File: config.mk
export PLATFORM = ihp-sg13g2
export DESIGN_NAME = or3_req_arbiter
export DESIGN_NICKNAME = d
export VERILOG_FILES = /design/src/rtl/or3_req_arbiter.sv
export SDC_FILE = /design/constraint.sdc
export NUM_CORES = 1
export LEC_CHECK = 0
export ABC_AREA = 1
export BUFFER_PORTS_ARGS = -buffer_cell sg13g2_buf_2
export CAP_MARGIN = 20
export CORE_UTILIZATION = 55
export DETAILED_ROUTE_END_ITERATION = 12
export PLACE_DENSITY = 0.79
export REMOVE_ABC_BUFFERS = 1
export SYNTH_ARGS = -nofsm -noshare
export SYNTH_HDL_FRONTEND = slang
export SYNTH_SLANG_ARGS = --single-unit
File: constraint.sdc
create_clock -name clk -period 1.3 [get_ports clk]
set_input_delay 0.065 -clock clk [delete_from_list [all_inputs] [get_ports clk]]
set_output_delay 0.065 -clock clk [all_outputs]
set_load 0.01 [all_outputs]
File: src/rtl/or3_req_arbiter.sv
// or3_req_arbiter: round-robin arbiter for three synchronized switch requests
// with bounded hold time, timeout pulse and a registered OR of all requests.
module or3_req_arbiter #(
  parameter int HOLD_MAX    = 8,
  parameter int SYNC_STAGES = 2
) (
  input  logic       clk,
  input  logic       rst_n,
  input  logic [2:0] req,
  output logic [2:0] grant,
  output logic       grant_valid,
  output logic       any_req,
  output logic       timeout,
  output logic [7:0] hold_cnt
);
  typedef enum logic {IDLE, GRANT} state_t;
  state_t     state_q, state_d;
  logic [2:0] sync_q [SYNC_STAGES];
  logic [2:0] req_s, grant_q, grant_d;
  logic [1:0] last_q, last_d, own, n1, n2, pick;
  logic [7:0] hold_q, hold_d;
  logic       gv_q, any_q, to_q, to_d, others;
  assign req_s  = sync_q[SYNC_STAGES-1];
  assign own    = grant_q[1] ? 2'd1 : grant_q[2] ? 2'd2 : 2'd0;
  assign n1     = last_q == 2'd2 ? 2'd0 : last_q + 2'd1;
  assign n2     = last_q == 2'd0 ? 2'd2 : last_q - 2'd1;
  assign pick   = req_s[n1] ? n1 : req_s[n2] ? n2 : last_q;
  assign others = |(req_s & ~grant_q);
  always_ff @(posedge clk or negedge rst_n) begin
    if (!rst_n) begin
      for (int i = 0; i < SYNC_STAGES; i++) sync_q[i] <= 3'b000;
      state_q <= IDLE;
      grant_q <= 3'b000;
      gv_q    <= 1'b0;
      any_q   <= 1'b0;
      to_q    <= 1'b0;
      hold_q  <= 8'd0;
      last_q  <= 2'd2;
    end else begin
      sync_q[0] <= req;
      for (int i = 1; i < SYNC_STAGES; i++) sync_q[i] <= sync_q[i-1];
      state_q <= state_d;
      grant_q <= grant_d;
      gv_q    <= |grant_d;
      any_q   <= |req_s;
      to_q    <= to_d;
      hold_q  <= hold_d;
      last_q  <= last_d;
    end
  end
  // Every exit from GRANT goes through IDLE, giving the mandatory dead cycle.
  always_comb begin
    state_d = state_q;
    grant_d = grant_q;
    hold_d  = hold_q;
    last_d  = last_q;
    to_d    = 1'b0;
    if (state_q == IDLE) begin
      if (|req_s) begin
        state_d = GRANT;
        grant_d = 3'b001 << pick;
        hold_d  = 8'd1;
      end
    end else if (!req_s[own]) begin
      state_d = IDLE;
      grant_d = 3'b000;
      hold_d  = 8'd0;
      last_d  = own;
    end else if (hold_q == 8'(HOLD_MAX)) begin
      if (others) begin
        state_d = IDLE;
        grant_d = 3'b000;
        hold_d  = 8'd0;
        last_d  = own;
        to_d    = 1'b1;
      end
    end else begin
      hold_d = hold_q + 8'd1;
    end
  end
  always_comb begin
    grant       = grant_q;
    grant_valid = gv_q;
    any_req     = any_q;
    timeout     = to_q;
    hold_cnt    = hold_q;
  end
endmodule

**After elaboration in Yosys (flattened, before gate mapping)**

Index checks and enable logic that the tools add are counted.

- $add $sub $neg: 3
- Multiply operators: 0
- Divide/modulo/power cells: 0
- Order comparisons: 3
- Eq/ne operators: 5
- Shift-type cells: 1
- Mux-type cells: 34
- Bitwise operators: 2
- Reduce and logical (&&, ||, !) cells: 7

Operator list:

| operator | count |
|---|---|
| $mux W8 | 5 |
| $mux W2 | 9 |
| $mux W3 | 5 |
| $mux W1 | 12 |
| $lt A2 B3 Y1 const B | 3 |
| $reduce_or A3 Y1 | 3 |
| $add A8 B1 Y8 const B | 1 |
| $eq A8 B4 Y1 const B | 1 |
| $bmux W1 S2 | 3 |
| $ne A4 B4 Y1 const B | 1 |
| $and A3 B3 Y3 | 1 |
| $not A3 Y3 | 1 |
| $reduce_and A3 Y1 | 1 |
| $shl A1 B2 Y3 const A | 1 |
| $add A2 B1 Y2 const B | 1 |
| $eq A2 B2 Y1 const B | 1 |
| $logic_not A2 Y1 | 1 |
| $ne A2 B1 Y1 const B | 1 |
| $ne A2 B2 Y1 const B | 1 |
| $reduce_and A2 Y1 | 1 |
| $reduce_bool A2 Y1 | 1 |
| $sub A2 B1 Y2 const B | 1 |

- Register bits: 23
- Latch bits: 0
- Memory bits (writable): 0
- Memory bits (read-only): 0
- Input bits: 5
- Output and inout port bits: 14
- Word-level logic and storage cells: 64
- Memories: 0

**Depth between registers and ports, before layout**

Gate-level depths: netlist of the first run.

- Depth in word-level cells: 10
- Gate-level depth with buffers: 11
- Depth with buffers taken out: 11

**Least setup slack after synthesis of the first run**

OpenSTA, ideal clock, no wires.

- Path type: reg-to-reg
- From: reg grant_q[1], in the netlist grant[1]
- To: reg hold_q[4], in the netlist hold_cnt[4]
- Setup time: 127 ps
- Arrival time: 860 ps
- Required time: 1173 ps
- Slack: 313 ps
- Cell stages (with the launch flop): 8
- Buffers on the path: 0
- Clock period less this slack: 987 ps
- Path through: dfrbpq_1 nor2_2 nand2_2 nand3_1 nor2_2 a21oi_2 nand2b_1 o21ai_1

- Word-level cells in the longest chain between the ends: 5
- Elaborated cells on any way between the ends: 10
- Those cells by class: eq/ne: 1; mux: 5; bitwise: 2; reduce/logical: 2

Ends and longest elaborated chain:

| element | RTL line | text |
|---|---|---|
| start, declared | 19 | `logic [2:0] req_s, grant_q, grant_d;` |
| start signal, assigned | 43 | `grant_q <= grant_d;` |
| $mux W2 or $not A3 Y3 (tied branches) | 24, 28 |  |
| $bmux W1 S2 or $and A3 B3 Y3 (tied branches) | 64, 28 |  |
| $mux W1 (not written as such) or $reduce_or A3 Y1 (tied branches) | 64, 28 |  |
| $ne A4 B4 Y1 (no line) or $mux W8 (tied branches) | -- |  |
| $reduce_and A2 Y1 (no line) or $mux W8 (tied branches) | -- |  |
| end signal, assigned | 47 | `hold_q <= hold_d;` |
| end, declared | 21 | `logic [7:0] hold_q, hold_d;` |

Parallel ways exist; a longest one is shown, timed or not. The select of a mux whose other input is x is not followed.
A chain may end at the register's enable or synchronous reset.

**Worst setup path after layout of the first run**

- From: reg hold_q[0], in the netlist hold_cnt[0]
- To: reg hold_q[7], in the netlist hold_cnt[7]

- Word-level cells in the longest chain between the ends: 4
- Elaborated cells on any way between the ends: 7
- Those cells by class: add/sub: 1; eq/ne: 2; mux: 3; reduce/logical: 1

Ends and longest elaborated chain:

| element | RTL line | text |
|---|---|---|
| $add A8 B1 Y8 or $eq A8 B4 Y1 (tied branches) | 78, 69 |  |
| $mux W8 | 69 | `end else if (hold_q == 8'(HOLD_MAX)) begin` |
| $mux W8 | 64 | `end else if (!req_s[own]) begin` |
| $mux W8 | 58 | `if (state_q == IDLE) begin` |

Parallel ways exist; a longest one is shown, timed or not.

==> results of run 1 <==
-- cell families after synthesis --
group	Yosys count	share of synthesized area [%]
DFF	23	53.3
xor gates and xnor gates	2	1.37
AOI/OAI and AO/OA	21	9.35
and+or+nand+nor	71	28.1
buffers and inverters	26	7.89
-- final cells by class --
cell class                 count  area (µm²)  area share [%]
sequential                    23        1130            46.8
multi-input combinational     94         822            34.1
timing repair buffer          26         249            10.3
inverter                      25         160            6.63
clock buffer                   5        45.4            1.88
clock inverter                 1        5.44           0.226
-- registers in the layout (all words and copies together), names as in the netlist --
signal       cells
any_req          1
sync_q           3
hold_cnt         8
grant_valid      1
grant            3
timeout          1
req_s            3
state_q          1
last_q           2
-- through the flow --
step                instances  utilization [%]  hold WS [ns]
finish                    174             64.8        0.0795
global route              174             64.8        0.0492
CTS                       174             64.8        0.0695
detailed placement        165             62.1         0.157
global placement          165             62.1         0.157
floorplan                 142                -        0.0972
-- layout by cell type (no fill, tap or decap) --
master	n
sg13g2_a22oi_1	1
sg13g2_nor2b_1	2
sg13g2_xnor2_1	2
sg13g2_nor2_2	5
sg13g2_inv_8	1
sg13g2_nand3b_1	2
sg13g2_inv_1	21
sg13g2_buf_2	23
sg13g2_nand3_1	9
sg13g2_inv_2	3
sg13g2_nor2_1	13
sg13g2_nand2b_2	1
sg13g2_dfrbpq_1	23
sg13g2_dlygate4sd3_1	3
sg13g2_nand2_1	31
sg13g2_a21oi_2	1
sg13g2_nor3_1	2
sg13g2_nand2b_1	1
sg13g2_buf_1	5
sg13g2_inv_4	1
sg13g2_o21ai_1	12
sg13g2_a21oi_1	7
sg13g2_nand2_2	5
-- power groups by stage --
stage / combinational (mW) / clock (mW) / sequential (mW)
after floorplan: 0.338 / 0 / 1.24
after global placement: 0.506 / 0 / 1.23
after detailed placement: 0.528 / 0 / 1.24
after CTS: 0.537 / 0.229 / 1.22
after global routing: 0.611 / 0.262 / 1.23
final: 0.532 / 0.219 / 1.22
-- metal layers --
metal	global-route usage [%]	part of all wire (%)
Metal2	15.6	59
Metal3	7.65	39
Metal4	0	2.1
Metal5	0	0
-- worst max-delay path by stage --
stage                               to  slack (ns)  depth (start not counted)
2_1_floorplan  hold_cnt[4]$_DFFE_PN0P_        0.28                          7
3_3_place_gp   hold_cnt[0]$_DFFE_PN0P_        0.22                          9
3_5_place_dp   hold_cnt[7]$_DFFE_PN0P_        0.15                         10
4_1_cts        hold_cnt[7]$_DFFE_PN0P_        0.11                         10
5_1_grt        hold_cnt[7]$_DFFE_PN0P_        0.01                         10
6_report       hold_cnt[7]$_DFFE_PN0P_        0.11                         10
==> impl_summary.txt, run 1 <==
----------------------------------------------------
[GRT]
  Total global routing track utilization ... 5.54%
  Total congestion overflow ... 0
  Wire length of the first global-routing pass ... roughly 5500 µm
  Pin count of the biggest net entering global routing ... 9
  Via count of the first global-routing pass ... 962
  Initial antenna violation count ... 0

[Placed design]
  Post-detailed-placement cell area ... 2310 µm²
  Pre-CTS setup slack ... 0.155 ns
  Buffers added on ports ... 18
  Routability congestion estimate ... between 0.4 and 0.5
  DP Wirelength ... 2620 µm

[Power]
  Share of total power in the clock network ... between 10 and 15%
  Switching share of power ... 28.3%
  Pwr dens ... slightly above 800 nW/µm²
  Final Total Pwr ... about 2 mW
  Power spent charging and discharging nets ... ~560 µW
  Portion of total power attributed to combinational logic ... a little over a quarter
  Leak pwr ... roughly 96 nW
  Reg power frac ... 61.9%
  Worst-case vdd ir drop ... 0.00887 V
  Cell-internal power ... around 1.4 mW

[Yosys]
  Post-Syn Area ... 2120 µm²
  #FFs+latches synth ... 23
  Number of standard cells after synthesis ... around 140
  Largest area contributor in the netlist ... sg13g2_dfrbpq_1
  Most instantiated library cell after synthesis ... sg13g2_nand2_1
  Warning count from the yosys run ... 1
  Average cell area after synthesis ... around 15 µm²
  Most frequent cells after synthesis ... sg13g2_nand2_1 (31), sg13g2_dfrbpq_1 (23), sg13g2_inv_1 (20)
  Synth top area share ... 53.3%
  Post-synthesis sequential area ratio ... around 53%
  Synth cell types ... 21
  Most frequently used flop master after synthesis ... sg13g2_dfrbpq_1
  Dominant cells by area after synthesis ... sg13g2_dfrbpq_1 (53%), sg13g2_nand2_1 (11%), sg13g2_inv_1 (5.1%)

[Setup path]
  Beginning of the critical path ... hold_cnt[0]$_DFFE_PN0P_
  Path type of the worst setup path ... reg -> reg
  Startpoint kind of the worst setup timing path ... register
  Cell type of the slowest stage on the worst timing path ... sg13g2_dfrbpq_1
  Critical path, cell by cell ... nand2_1 -> inv_2 -> nand2_2 -> nor2_2 -> nand2_1 -> nor2_1 -> nand2_1 -> xnor2_1 -> nand2_1 -> o21ai_1
  Required time at the worst-slack endpoint ... between 1 and 1.5 ns
  Launch point of the worst reg-to-reg path ... hold_cnt[0]$_DFFE_PN0P_
  Library cell appearing most often on the critical path ... sg13g2_nand2_1
  Crit path max fanout ... 5
  Capturing point of the worst reg2reg path ... hold_cnt[7]$_DFFE_PN0P_
  Largest stage delay, worst path ... roughly 0.25 ns
  Endpoint type of the worst setup path ... register
  Register-to-register setup slack ... ~0.11 ns
  Cell type group with the largest total delay on the critical path ... simple AND/OR/NAND/NOR gates
  Path depth of the worst reg2reg path ... 10
  CP Data Arrival Time ... roughly 1.3 ns
  WP buf/inv ... 1

[Timing]
  Number of setup violations in the final report ... 0
  Post-layout min period ... 1.19 ns
  Least-Margin Pin Slew ... around 0.22 ns
  Worst slew margin relative to its limit ... about nine tenths
  Achievable Freq ... around 840 MHz
  Worst clock skew on the final layout ... between 0.01 and 0.015 ns
  Setup repair after global routing missed its margin ... no
  Hold Fails Final Rpt ... 0
  Max-fanout violation count ... 0
  Number of max-slew violations in the final report ... 0
  Setup Total Neg Slack ... 0 ns
  Final critical-path share of the clock period ... between 90% and 100%
  Setup WS post-layout ... between 0.1 and 0.15 ns

[Drt]
  Metal3 WL post-DR ... ~1300 µm
  Vias per std cell ... 5.46
  Metal2 WL ... 1940 µm
  DR WL/cell ... 19.1 µm
  Remaining routing DRC violations ... 0
  Vias after detailed routing ... 950
  Metal4 Wirelength ... a little under 70 µm
  Antenna-violating nets left ... 0
  Number of DRC markers after the initial detailed-route iteration ... 99
  Detailed Route WL ... around 3300 µm
  Pre-Repair DR Iteration Count ... 4

[Die]
  Core Area ... 3720 µm²
  I/O pin total ... 19
  Tapcell Cnt ... 0
  Die Area ... roughly 9400 µm²
  Starting density of the core ... 56.9%
  Number of rows in the core area ... 16
  Die H ... 97.0 µm
  Die X-Extent ... about 97 µm

[CTS]
  Number of buffers inserted for hold repair after clock tree synthesis ... 3
  Resized cells post-CTS ... 0
  Clock tree from TritonCTS ... built
  Number of buffers created by CTS ... 5
  Clock root buffer master ... sg13g2_buf_2
  Max H-tree Level ... 2
  Number of post-CTS setup repair buffers ... 0
  Clock insertion delay at the later pin of the skew report ... around 0.2 ns
  Sinks on the clock net ... 23
  Number of buffers between clock root and the deepest sink ... 2
  Clock-pin slew of the registers on the worst-case setup and hold paths ... 0.07 ns

[Final layout]
  Final antenna diode count ... 0
  Synthesis-to-layout area growth ... 13.8%
  Nets ... between 150 and 200
  Post-route cell area ... 2410 µm²
  Final-layout fill cell count ... 186
  Fraction of final layout cells sized beyond drive strength 1 ... about 23%

[Job]
  Max capacitance violation total ... 0

[Outcome]
  Run status ... complete, no violations

[Min path]
  Path type of the worst min-delay path ... in -> async

----------------------------------------------------
Note: power is estimated with default switching activity, not from simulation.
==> inputs of run 2 (changes only) <==
- ABC_AREA: 1 -> unset
- CORE_AREA: unset -> 18 18 81 84
- CORE_UTILIZATION: 55 -> unset
- DIE_AREA: unset -> 0 0 99 102
- PLACE_DENSITY: 0.79 -> 0.75
==> run 2 against run 1 <==
Net effect:
- core utilization decreased by 7.8 points
- sequential power hardly changed
- synthesized area is 6.3% lower
- clock skew is 0.0065 ns lower
- largest power group unchanged
==> impl_summary.txt, run 2 <==
----------------------------------------------------
[Setup path]
  Path type of the worst setup path ... reg -> reg
  Register-to-register setup slack ... 0.11 ns (about the same)
  Path depth of the worst reg2reg path ... 5 (-5)
  Endpoint type of the worst setup path ... register
  Capturing point of the worst reg2reg path ... grant_valid$_DFF_PN0_
  WP buf/inv ... 0 (-1)
  Cell type group with the largest total delay on the critical path ... simple AND/OR/NAND/NOR gates
  Launch point of the worst reg-to-reg path ... hold_cnt[5]$_DFFE_PN0P_
  Startpoint kind of the worst setup timing path ... register
  Critical path, cell by cell ... or4_1 -> nor4_2 -> nand2_2 -> a221oi_1 -> nand4_1
  Crit path max fanout ... 5 (unchanged)
  CP Data Arrival Time ... 1.26 ns (about the same)
  Largest stage delay, worst path ... 0.21 ns (-0.04 ns)
  Cell type of the slowest stage on the worst timing path ... sg13g2_dfrbpq_2
  Required time at the worst-slack endpoint ... 1.37 ns (about the same)

[Yosys]
  Most frequently used flop master after synthesis ... sg13g2_dfrbpq_1
  Post-Syn Area ... 1980 µm² (-6.3%)
  Post-synthesis sequential area ratio ... 56.9% (+3.6 points)
  Most frequent cells after synthesis ... sg13g2_dfrbpq_1 (23), sg13g2_inv_1 (10), sg13g2_o21ai_1 (10)
  Largest area contributor in the netlist ... sg13g2_dfrbpq_1
  Average cell area after synthesis ... 18.0 µm² (+22%)
  Most instantiated library cell after synthesis ... sg13g2_dfrbpq_1
  Dominant cells by area after synthesis ... sg13g2_dfrbpq_1 (57%), sg13g2_a21o_1 (5.1%), sg13g2_o21ai_1 (4.6%)
  Number of standard cells after synthesis ... 110 (-23%)
  Synth top area share ... 56.9% (+3.6 points)
  Synth cell types ... 24 (+14%)
  Warning count from the yosys run ... 1 (unchanged)
  #FFs+latches synth ... 23 (unchanged)

[Drt]
  Metal4 Wirelength ... 38 µm (-44%)
  Metal2 WL ... 1910 µm (-1.6%)
  Remaining routing DRC violations ... 0 (unchanged)
  Number of DRC markers after the initial detailed-route iteration ... 56 (-43%)
  Vias per std cell ... 5.96 (+9.2%)
  DR WL/cell ... 22.8 µm (+19%)
  Vias after detailed routing ... 847 (-11%)
  Pre-Repair DR Iteration Count ... 4 (unchanged)
  Antenna-violating nets left ... 0 (unchanged)
  Detailed Route WL ... 3230 µm (-2.5%)
  Metal3 WL post-DR ... 1280 µm (-1.7%)

[GRT]
  Wire length of the first global-routing pass ... 5410 µm (-2.1%)
  Total congestion overflow ... 0 (unchanged)
  Pin count of the biggest net entering global routing ... 9 (unchanged)
  Initial antenna violation count ... 0 (unchanged)
  Via count of the first global-routing pass ... 867 (-9.9%)
  Total global routing track utilization ... 5.05% (-0.49 points)

[Final layout]
  Post-Route Utilization ... 57.0% (-7.8 points)
  Commonest non-fill, non-tap cell in the layout ... sg13g2_buf_2
  Final-layout fill cell count ... 225 (+21%)
  Max reg flops ... 8 (unchanged)
  Final antenna diode count ... 0 (unchanged)
  Post-route cell area ... 2280 µm² (-5.1%)
  Synthesis-to-layout area growth ... 15.3%
  Nets ... 148 (-18%)
  Top library cells by usage in the layout, fill and taps aside ... sg13g2_buf_2 (23), sg13g2_dfrbpq_1 (21), sg13g2_inv_1 (11)
  Fraction of final layout cells sized beyond drive strength 1 ... 19.0% (-4.0 points)

[CTS]
  Sinks on the clock net ... 23 (unchanged)
  Clock insertion delay at the later pin of the skew report ... 0.20 ns (about the same)
  Number of buffers created by CTS ... 5 (unchanged)
  Clock tree from TritonCTS ... built
  Number of buffers between clock root and the deepest sink ... 2 (unchanged)
  Max H-tree Level ... 2 (unchanged)
  Clock root buffer master ... sg13g2_buf_2
  Clock-pin slew of the registers on the worst-case setup and hold paths ... 0.06 ns (about the same)

[Outcome]
  Run status ... complete, no violations

[Timing]
  Final critical-path share of the clock period ... 91.5% (-0.21 points)
  Max-fanout violation count ... 0 (unchanged)
  Setup repair after global routing missed its margin ... no
  Worst hold slack across all endpoints ... 0.0964 ns (+0.0169 ns)
  Achievable Freq ... 841 MHz (+0.23%)
  Number of setup violations in the final report ... 0 (unchanged)
  Worst clock skew on the final layout ... 0.00386 ns (-0.00649 ns)
  Hold Fails Final Rpt ... 0 (unchanged)
  Worst slew margin relative to its limit ... 90.7% (-0.55 points)
  Least-Margin Pin Slew ... 0.234 ns (+0.0139 ns)
  Number of max-slew violations in the final report ... 0 (unchanged)
  Setup Total Neg Slack ... 0 ns (unchanged)
  Post-layout min period ... 1.19 ns (-0.00279 ns)

[Power]
  Leak pwr ... 118 nW (+23%)
  Pwr dens ... 844 nW/µm² (+3.1%)
  Worst-case vdd ir drop ... 0.0110 V (+24%)

[Min path]
  Path type of the worst min-delay path ... in -> async

[Die]
  Die H ... 102 µm (+5.1%)
  Core Area ... 4010 µm² (+7.9%)
  Die Area ... 10100 µm² (+7.3%)
  Die X-Extent ... 99 µm (+2.0%)
  Tapcell Cnt ... 0 (unchanged)
  Number of rows in the core area ... 17 (+1)
  I/O pin total ... 19 (unchanged)
  Starting density of the core ... 49.4% (-7.5 points)

[Placed design]
  Post-detailed-placement cell area ... 2170 µm² (-6.1%)
  DP Wirelength ... 2440 µm (-6.8%)
  Buffers added on ports ... 18 (unchanged)
  Routability congestion estimate ... 0.457 (-0.41%)

[Job]
  Max capacitance violation total ... 0 (unchanged)

----------------------------------------------------
-- run 2: how the worst max path moves through the flow --
stage / start / end / slack, ns / depth (start not counted)
CTS: hold_cnt[6]$_DFFE_PN0P_ / grant_valid$_DFF_PN0_ / 0.06 / 5
global route: hold_cnt[6]$_DFFE_PN0P_ / grant_valid$_DFF_PN0_ / 0.02 / 5
global placement: hold_cnt[5]$_DFFE_PN0P_ / grant_valid$_DFF_PN0_ / 0.11 / 5
finish: hold_cnt[5]$_DFFE_PN0P_ / grant_valid$_DFF_PN0_ / 0.11 / 5
floorplan: hold_cnt[5]$_DFFE_PN0P_ / grant_valid$_DFF_PN0_ / 0.16 / 5
detailed placement: hold_cnt[6]$_DFFE_PN0P_ / grant_valid$_DFF_PN0_ / 0.07 / 5
-- run 2: metrics by stage --
step / total power [mW] / worst slack [ns] / cells
final: 1.93 / 0.111 / 142
after global routing: 2.04 / 0.0172 / 142
after CTS: 1.93 / 0.0552 / 140
after detailed placement: 1.72 / 0.0744 / 131
after global placement: 1.71 / 0.114 / 131
after floorplan: 1.54 / 0.162 / 108
-- run 2: what timing repair did --
item,in CTS,in global routing
gates resized for setup,0,2
endpoints found under the setup margin,0,1
setup buffers,0,2
hold endpoints to repair,3,0
hold buffers,3,0
-- run 2: layout make-up --
class / instances / area [µm²] / area share, %
inverter: 10 / 54.4 / 2.38
sequential: 23 / 1130 / 49.5
timing repair buffer: 28 / 263 / 11.5
clock inverter: 1 / 5.44 / 0.238
multi-input combinational: 75 / 786 / 34.4
clock buffer: 5 / 45.4 / 1.99
-- run 2: routing by layer --
metal	vias up	share of wire, %	global-route usage [%]
Metal5	-	0	0
Metal3	11	40	6.80
Metal1	465	-	-
Metal2	371	59	14.1
Metal4	0	1.2	0.0940
-- run 2: cells by family (layout without fill, tap and decap cells) --
group                  after synthesis  in the layout  share of synthesized area [%]
and+or+nand+nor                     45             45                           22.0
DFF                                 23             23                           56.9
AOI/OAI and AO/OA                   26             26                           14.0
muxes                                4              4                           3.66
buffers and inverters               12             44                           3.48
-- run 2: report_power, final --
part           switching, mW  internal [mW]
clock                  0.138         0.0791
combinational          0.264          0.238
sequential            0.0900           1.12
total                  0.491           1.44
==> inputs of run 3 (changes only) <==
- PLACE_DENSITY: 0.75 -> unset
- PLACE_DENSITY_LB_ADDON: unset -> 0.25
==> run 3 against run 2 <==
Net effect:
- count of clock-buffer cells in the layout unchanged
- hold slack better by 0.0089 ns
- sequential cell count unchanged
- via count up 4.8%
- first-iteration DRC count up 100%
- design area down 0.48%
- die area unchanged
- non-clock buffer count down 1
- final cell count down 0.70%
- critical path type unchanged
- critical endpoint unchanged
==> impl_summary.txt, run 3 (synthesis results as in run 2) <==
----------------------------------------------------
[Power]
  Reg power frac ... 62.7% (about the same)
  Share of total power in the clock network ... 11.4% (about the same)
  Final Total Pwr ... 1.93 mW (+0.36%)
  Pwr dens ... 851 nW/µm² (+0.84%)
  Leak pwr ... 121 nW (+1.8%)
  Switching share of power ... 25.8% (+0.31 points)
  Worst-case vdd ir drop ... 0.00640 V (-42%)
  Power spent charging and discharging nets ... 499 µW (+1.6%)
  Cell-internal power ... 1.43 mW (about the same)
  Portion of total power attributed to combinational logic ... 25.9% (about the same)

[Final layout]
  Top library cells by usage in the layout, fill and taps aside ... sg13g2_dfrbpq_1 (23), sg13g2_buf_2 (23), sg13g2_inv_1 (11)
  Area occupied by registers ... 1130 µm² (-0.32%)
  Final standard cell count with taps included and fillers excluded ... 141 (-0.70%)
  Post-route cell area ... 2270 µm² (-0.48%)
  Combined area of the multi-input logic cells ... 786 µm² (unchanged)
  Final antenna diode count ... 0 (unchanged)
  Nets ... 147 (-0.68%)
  Fraction of final layout cells sized beyond drive strength 1 ... 17.7% (-1.3 points)
  Synthesis-to-layout area growth ... 14.7%
  Max reg flops ... 8 (unchanged)
  Final-layout fill cell count ... 214 (-4.9%)

[CTS]
  Clock insertion delay at the later pin of the skew report ... 0.20 ns (about the same)
  Max H-tree Level ... 2 (unchanged)
  Sinks on the clock net ... 23 (unchanged)
  Resized cells post-CTS ... 0 (unchanged)
  Clock root buffer master ... sg13g2_buf_2
  Number of buffers created by CTS ... 5 (unchanged)
  Clock tree from TritonCTS ... built
  Clock-pin slew of the registers on the worst-case setup and hold paths ... 0.07 ns (about the same)
  Number of buffers between clock root and the deepest sink ... 2 (unchanged)

[Setup path]
  Critical path, cell by cell ... or4_1 -> nor4_2 -> a221oi_1 -> o21ai_1 -> nand4_1
  Cell type of the slowest stage on the worst timing path ... sg13g2_or4_1
  Beginning of the critical path ... hold_cnt[5]$_DFFE_PN0P_
  Largest stage delay, worst path ... 0.23 ns (+0.02 ns)
  Critical path capture point ... grant_valid$_DFF_PN0_
  Crit path max fanout ... 5 (unchanged)
  Path type of the worst setup path ... reg -> reg
  Launch point of the worst reg-to-reg path ... hold_cnt[5]$_DFFE_PN0P_
  Required time at the worst-slack endpoint ... 1.36 ns (about the same)
  Capturing point of the worst reg2reg path ... grant_valid$_DFF_PN0_
  Startpoint kind of the worst setup timing path ... register
  Path depth of the worst reg2reg path ... 5 (unchanged)
  CP Data Arrival Time ... 1.32 ns (+0.06 ns)
  Register-to-register setup slack ... 0.04 ns (-0.07 ns)
  Endpoint type of the worst setup path ... register

[Drt]
  Detailed Route WL ... 3330 µm (+3.0%)
  Top layer used by detailed routing ... Metal4
  Pre-Repair DR Iteration Count ... 4 (unchanged)
  Number of DRC markers after the initial detailed-route iteration ... 114 (+100%)
  Remaining routing DRC violations ... 0 (unchanged)
  Metal3 WL post-DR ... 1500 µm (+17%)
  Antenna-violating nets left ... 0 (unchanged)
  DR WL/cell ... 23.6 µm (+3.8%)
  Metal2 WL ... 1630 µm (-14%)
  Metal4 Wirelength ... 196 µm (+420%)
  Vias after detailed routing ... 888 (+4.8%)
  Vias per std cell ... 6.30 (+5.6%)

[Job]
  Max capacitance violation total ... 0 (unchanged)

[Die]
  Core Area ... 4010 µm² (unchanged)
  Tapcell Cnt ... 0 (unchanged)
  Number of rows in the core area ... 17 (unchanged)
  Die H ... 102 µm (unchanged)
  Die X-Extent ... 99 µm (unchanged)
  Starting density of the core ... 49.4% (unchanged)
  Die Area ... 10100 µm² (unchanged)
  I/O pin total ... 19 (unchanged)

[GRT]
  Total global routing track utilization ... 4.77% (-0.28 points)
  Via count of the first global-routing pass ... 843 (-2.8%)
  Wire length of the first global-routing pass ... 5180 µm (-4.2%)
  Total congestion overflow ... 0 (unchanged)
  Pin count of the biggest net entering global routing ... 9 (unchanged)
  Initial antenna violation count ... 0 (unchanged)

[Timing]
  Hold Fails Final Rpt ... 0 (unchanged)
  Post-layout min period ... 1.26 ns (+0.0695 ns)
  Setup Total Neg Slack ... 0 ns (unchanged)
  Least-Margin Pin Slew ... 0.242 ns (+0.00805 ns)
  Achievable Freq ... 794 MHz (-5.5%)
  Worst slew margin relative to its limit ... 90.3% (-0.32 points)
  Final critical-path share of the clock period ... 96.8% (+5.3 points)
  Number of max-slew violations in the final report ... 0 (unchanged)
  Setup WS post-layout ... 0.0412 ns (-0.0695 ns)
  Max-fanout violation count ... 0 (unchanged)
  Worst clock skew on the final layout ... 0.0102 ns (+0.00637 ns)
  Number of setup violations in the final report ... 0 (unchanged)

[Placed design]
  Routability congestion estimate ... 0.476 (+4.3%)
  DP Wirelength ... 2370 µm (-2.7%)
  Buffers added on ports ... 18 (unchanged)
  Pre-CTS setup slack ... 0.0611 ns (-0.0133 ns)
  Number of cells in the design after placement ... 131 (unchanged)
  Post-detailed-placement cell area ... 2170 µm² (unchanged)

[Outcome]
  Run status ... complete, no violations

[Min path]
  Path type of the worst min-delay path ... in -> async

----------------------------------------------------
[run 3: cell count changes in the layout (fill, tap and decap cells not counted), sizes merged]
| cell | change |
|---|---|
| buf | -1 |
[run 3: power groups by stage]
stage                     logic, mW  clock network (mW)  registers (mW)
after CTS                     0.489               0.226            1.22
final                         0.501               0.220            1.21
after global routing          0.556               0.254            1.23
after floorplan               0.314                   0            1.23
after detailed placement      0.482                   0            1.23
after global placement        0.481                   0            1.23
[run 3: stage by stage]
stage               hold slack (ns)  utilization [%]
floorplan                    0.0972                -
global placement              0.157             54.0
detailed placement            0.157             54.0
CTS                           0.105             56.5
global route                 0.0905             56.7
finish                        0.105             56.7
[run 3: layout make-up]
| class | instances | share of cell area, % |
|---|---|---|
| sequential | 23 | 49.6 |
| multi-input combinational | 75 | 34.6 |
| timing repair buffer | 27 | 11.3 |
| inverter | 10 | 2.39 |
| clock buffer | 5 | 2.00 |
| clock inverter | 1 | 0.239 |
[run 3: per-layer routing]
metal	track usage [%]	vias to the layer above
Metal1	-	470
Metal2	11.6	379
Metal3	7.80	39
Metal4	0	0
Metal5	0	-
[run 3: worst max-delay path, delay by kind of cell, from the launching register on]
| family | cells | cell delay, ns |
|---|---|---|
| and+or+nand+nor | 3 | 0.55 |
| AOI/OAI and AO/OA | 2 | 0.36 |
| DFF | 1 | 0.22 |
[run 3: how the worst min path moves through the flow]
stage	start	endpoint	slack, ns
finish	rst_n	hold_cnt[6]$_DFFE_PN0P_	0.11
global route	rst_n	hold_cnt[6]$_DFFE_PN0P_	0.09
CTS	rst_n	hold_cnt[6]$_DFFE_PN0P_	0.10
detailed placement	req[1]	sync_q[4]$_DFF_PN0_	0.16
global placement	req[2]	sync_q[5]$_DFF_PN0_	0.16
floorplan	req[0]	sync_q[3]$_DFF_PN0_	0.1
[run 3: what timing repair did]
item	CTS	global route
hold endpoints to repair	3	0
endpoints found under the setup margin	0	1
hold buffers	3	0
setup buffers	0	1
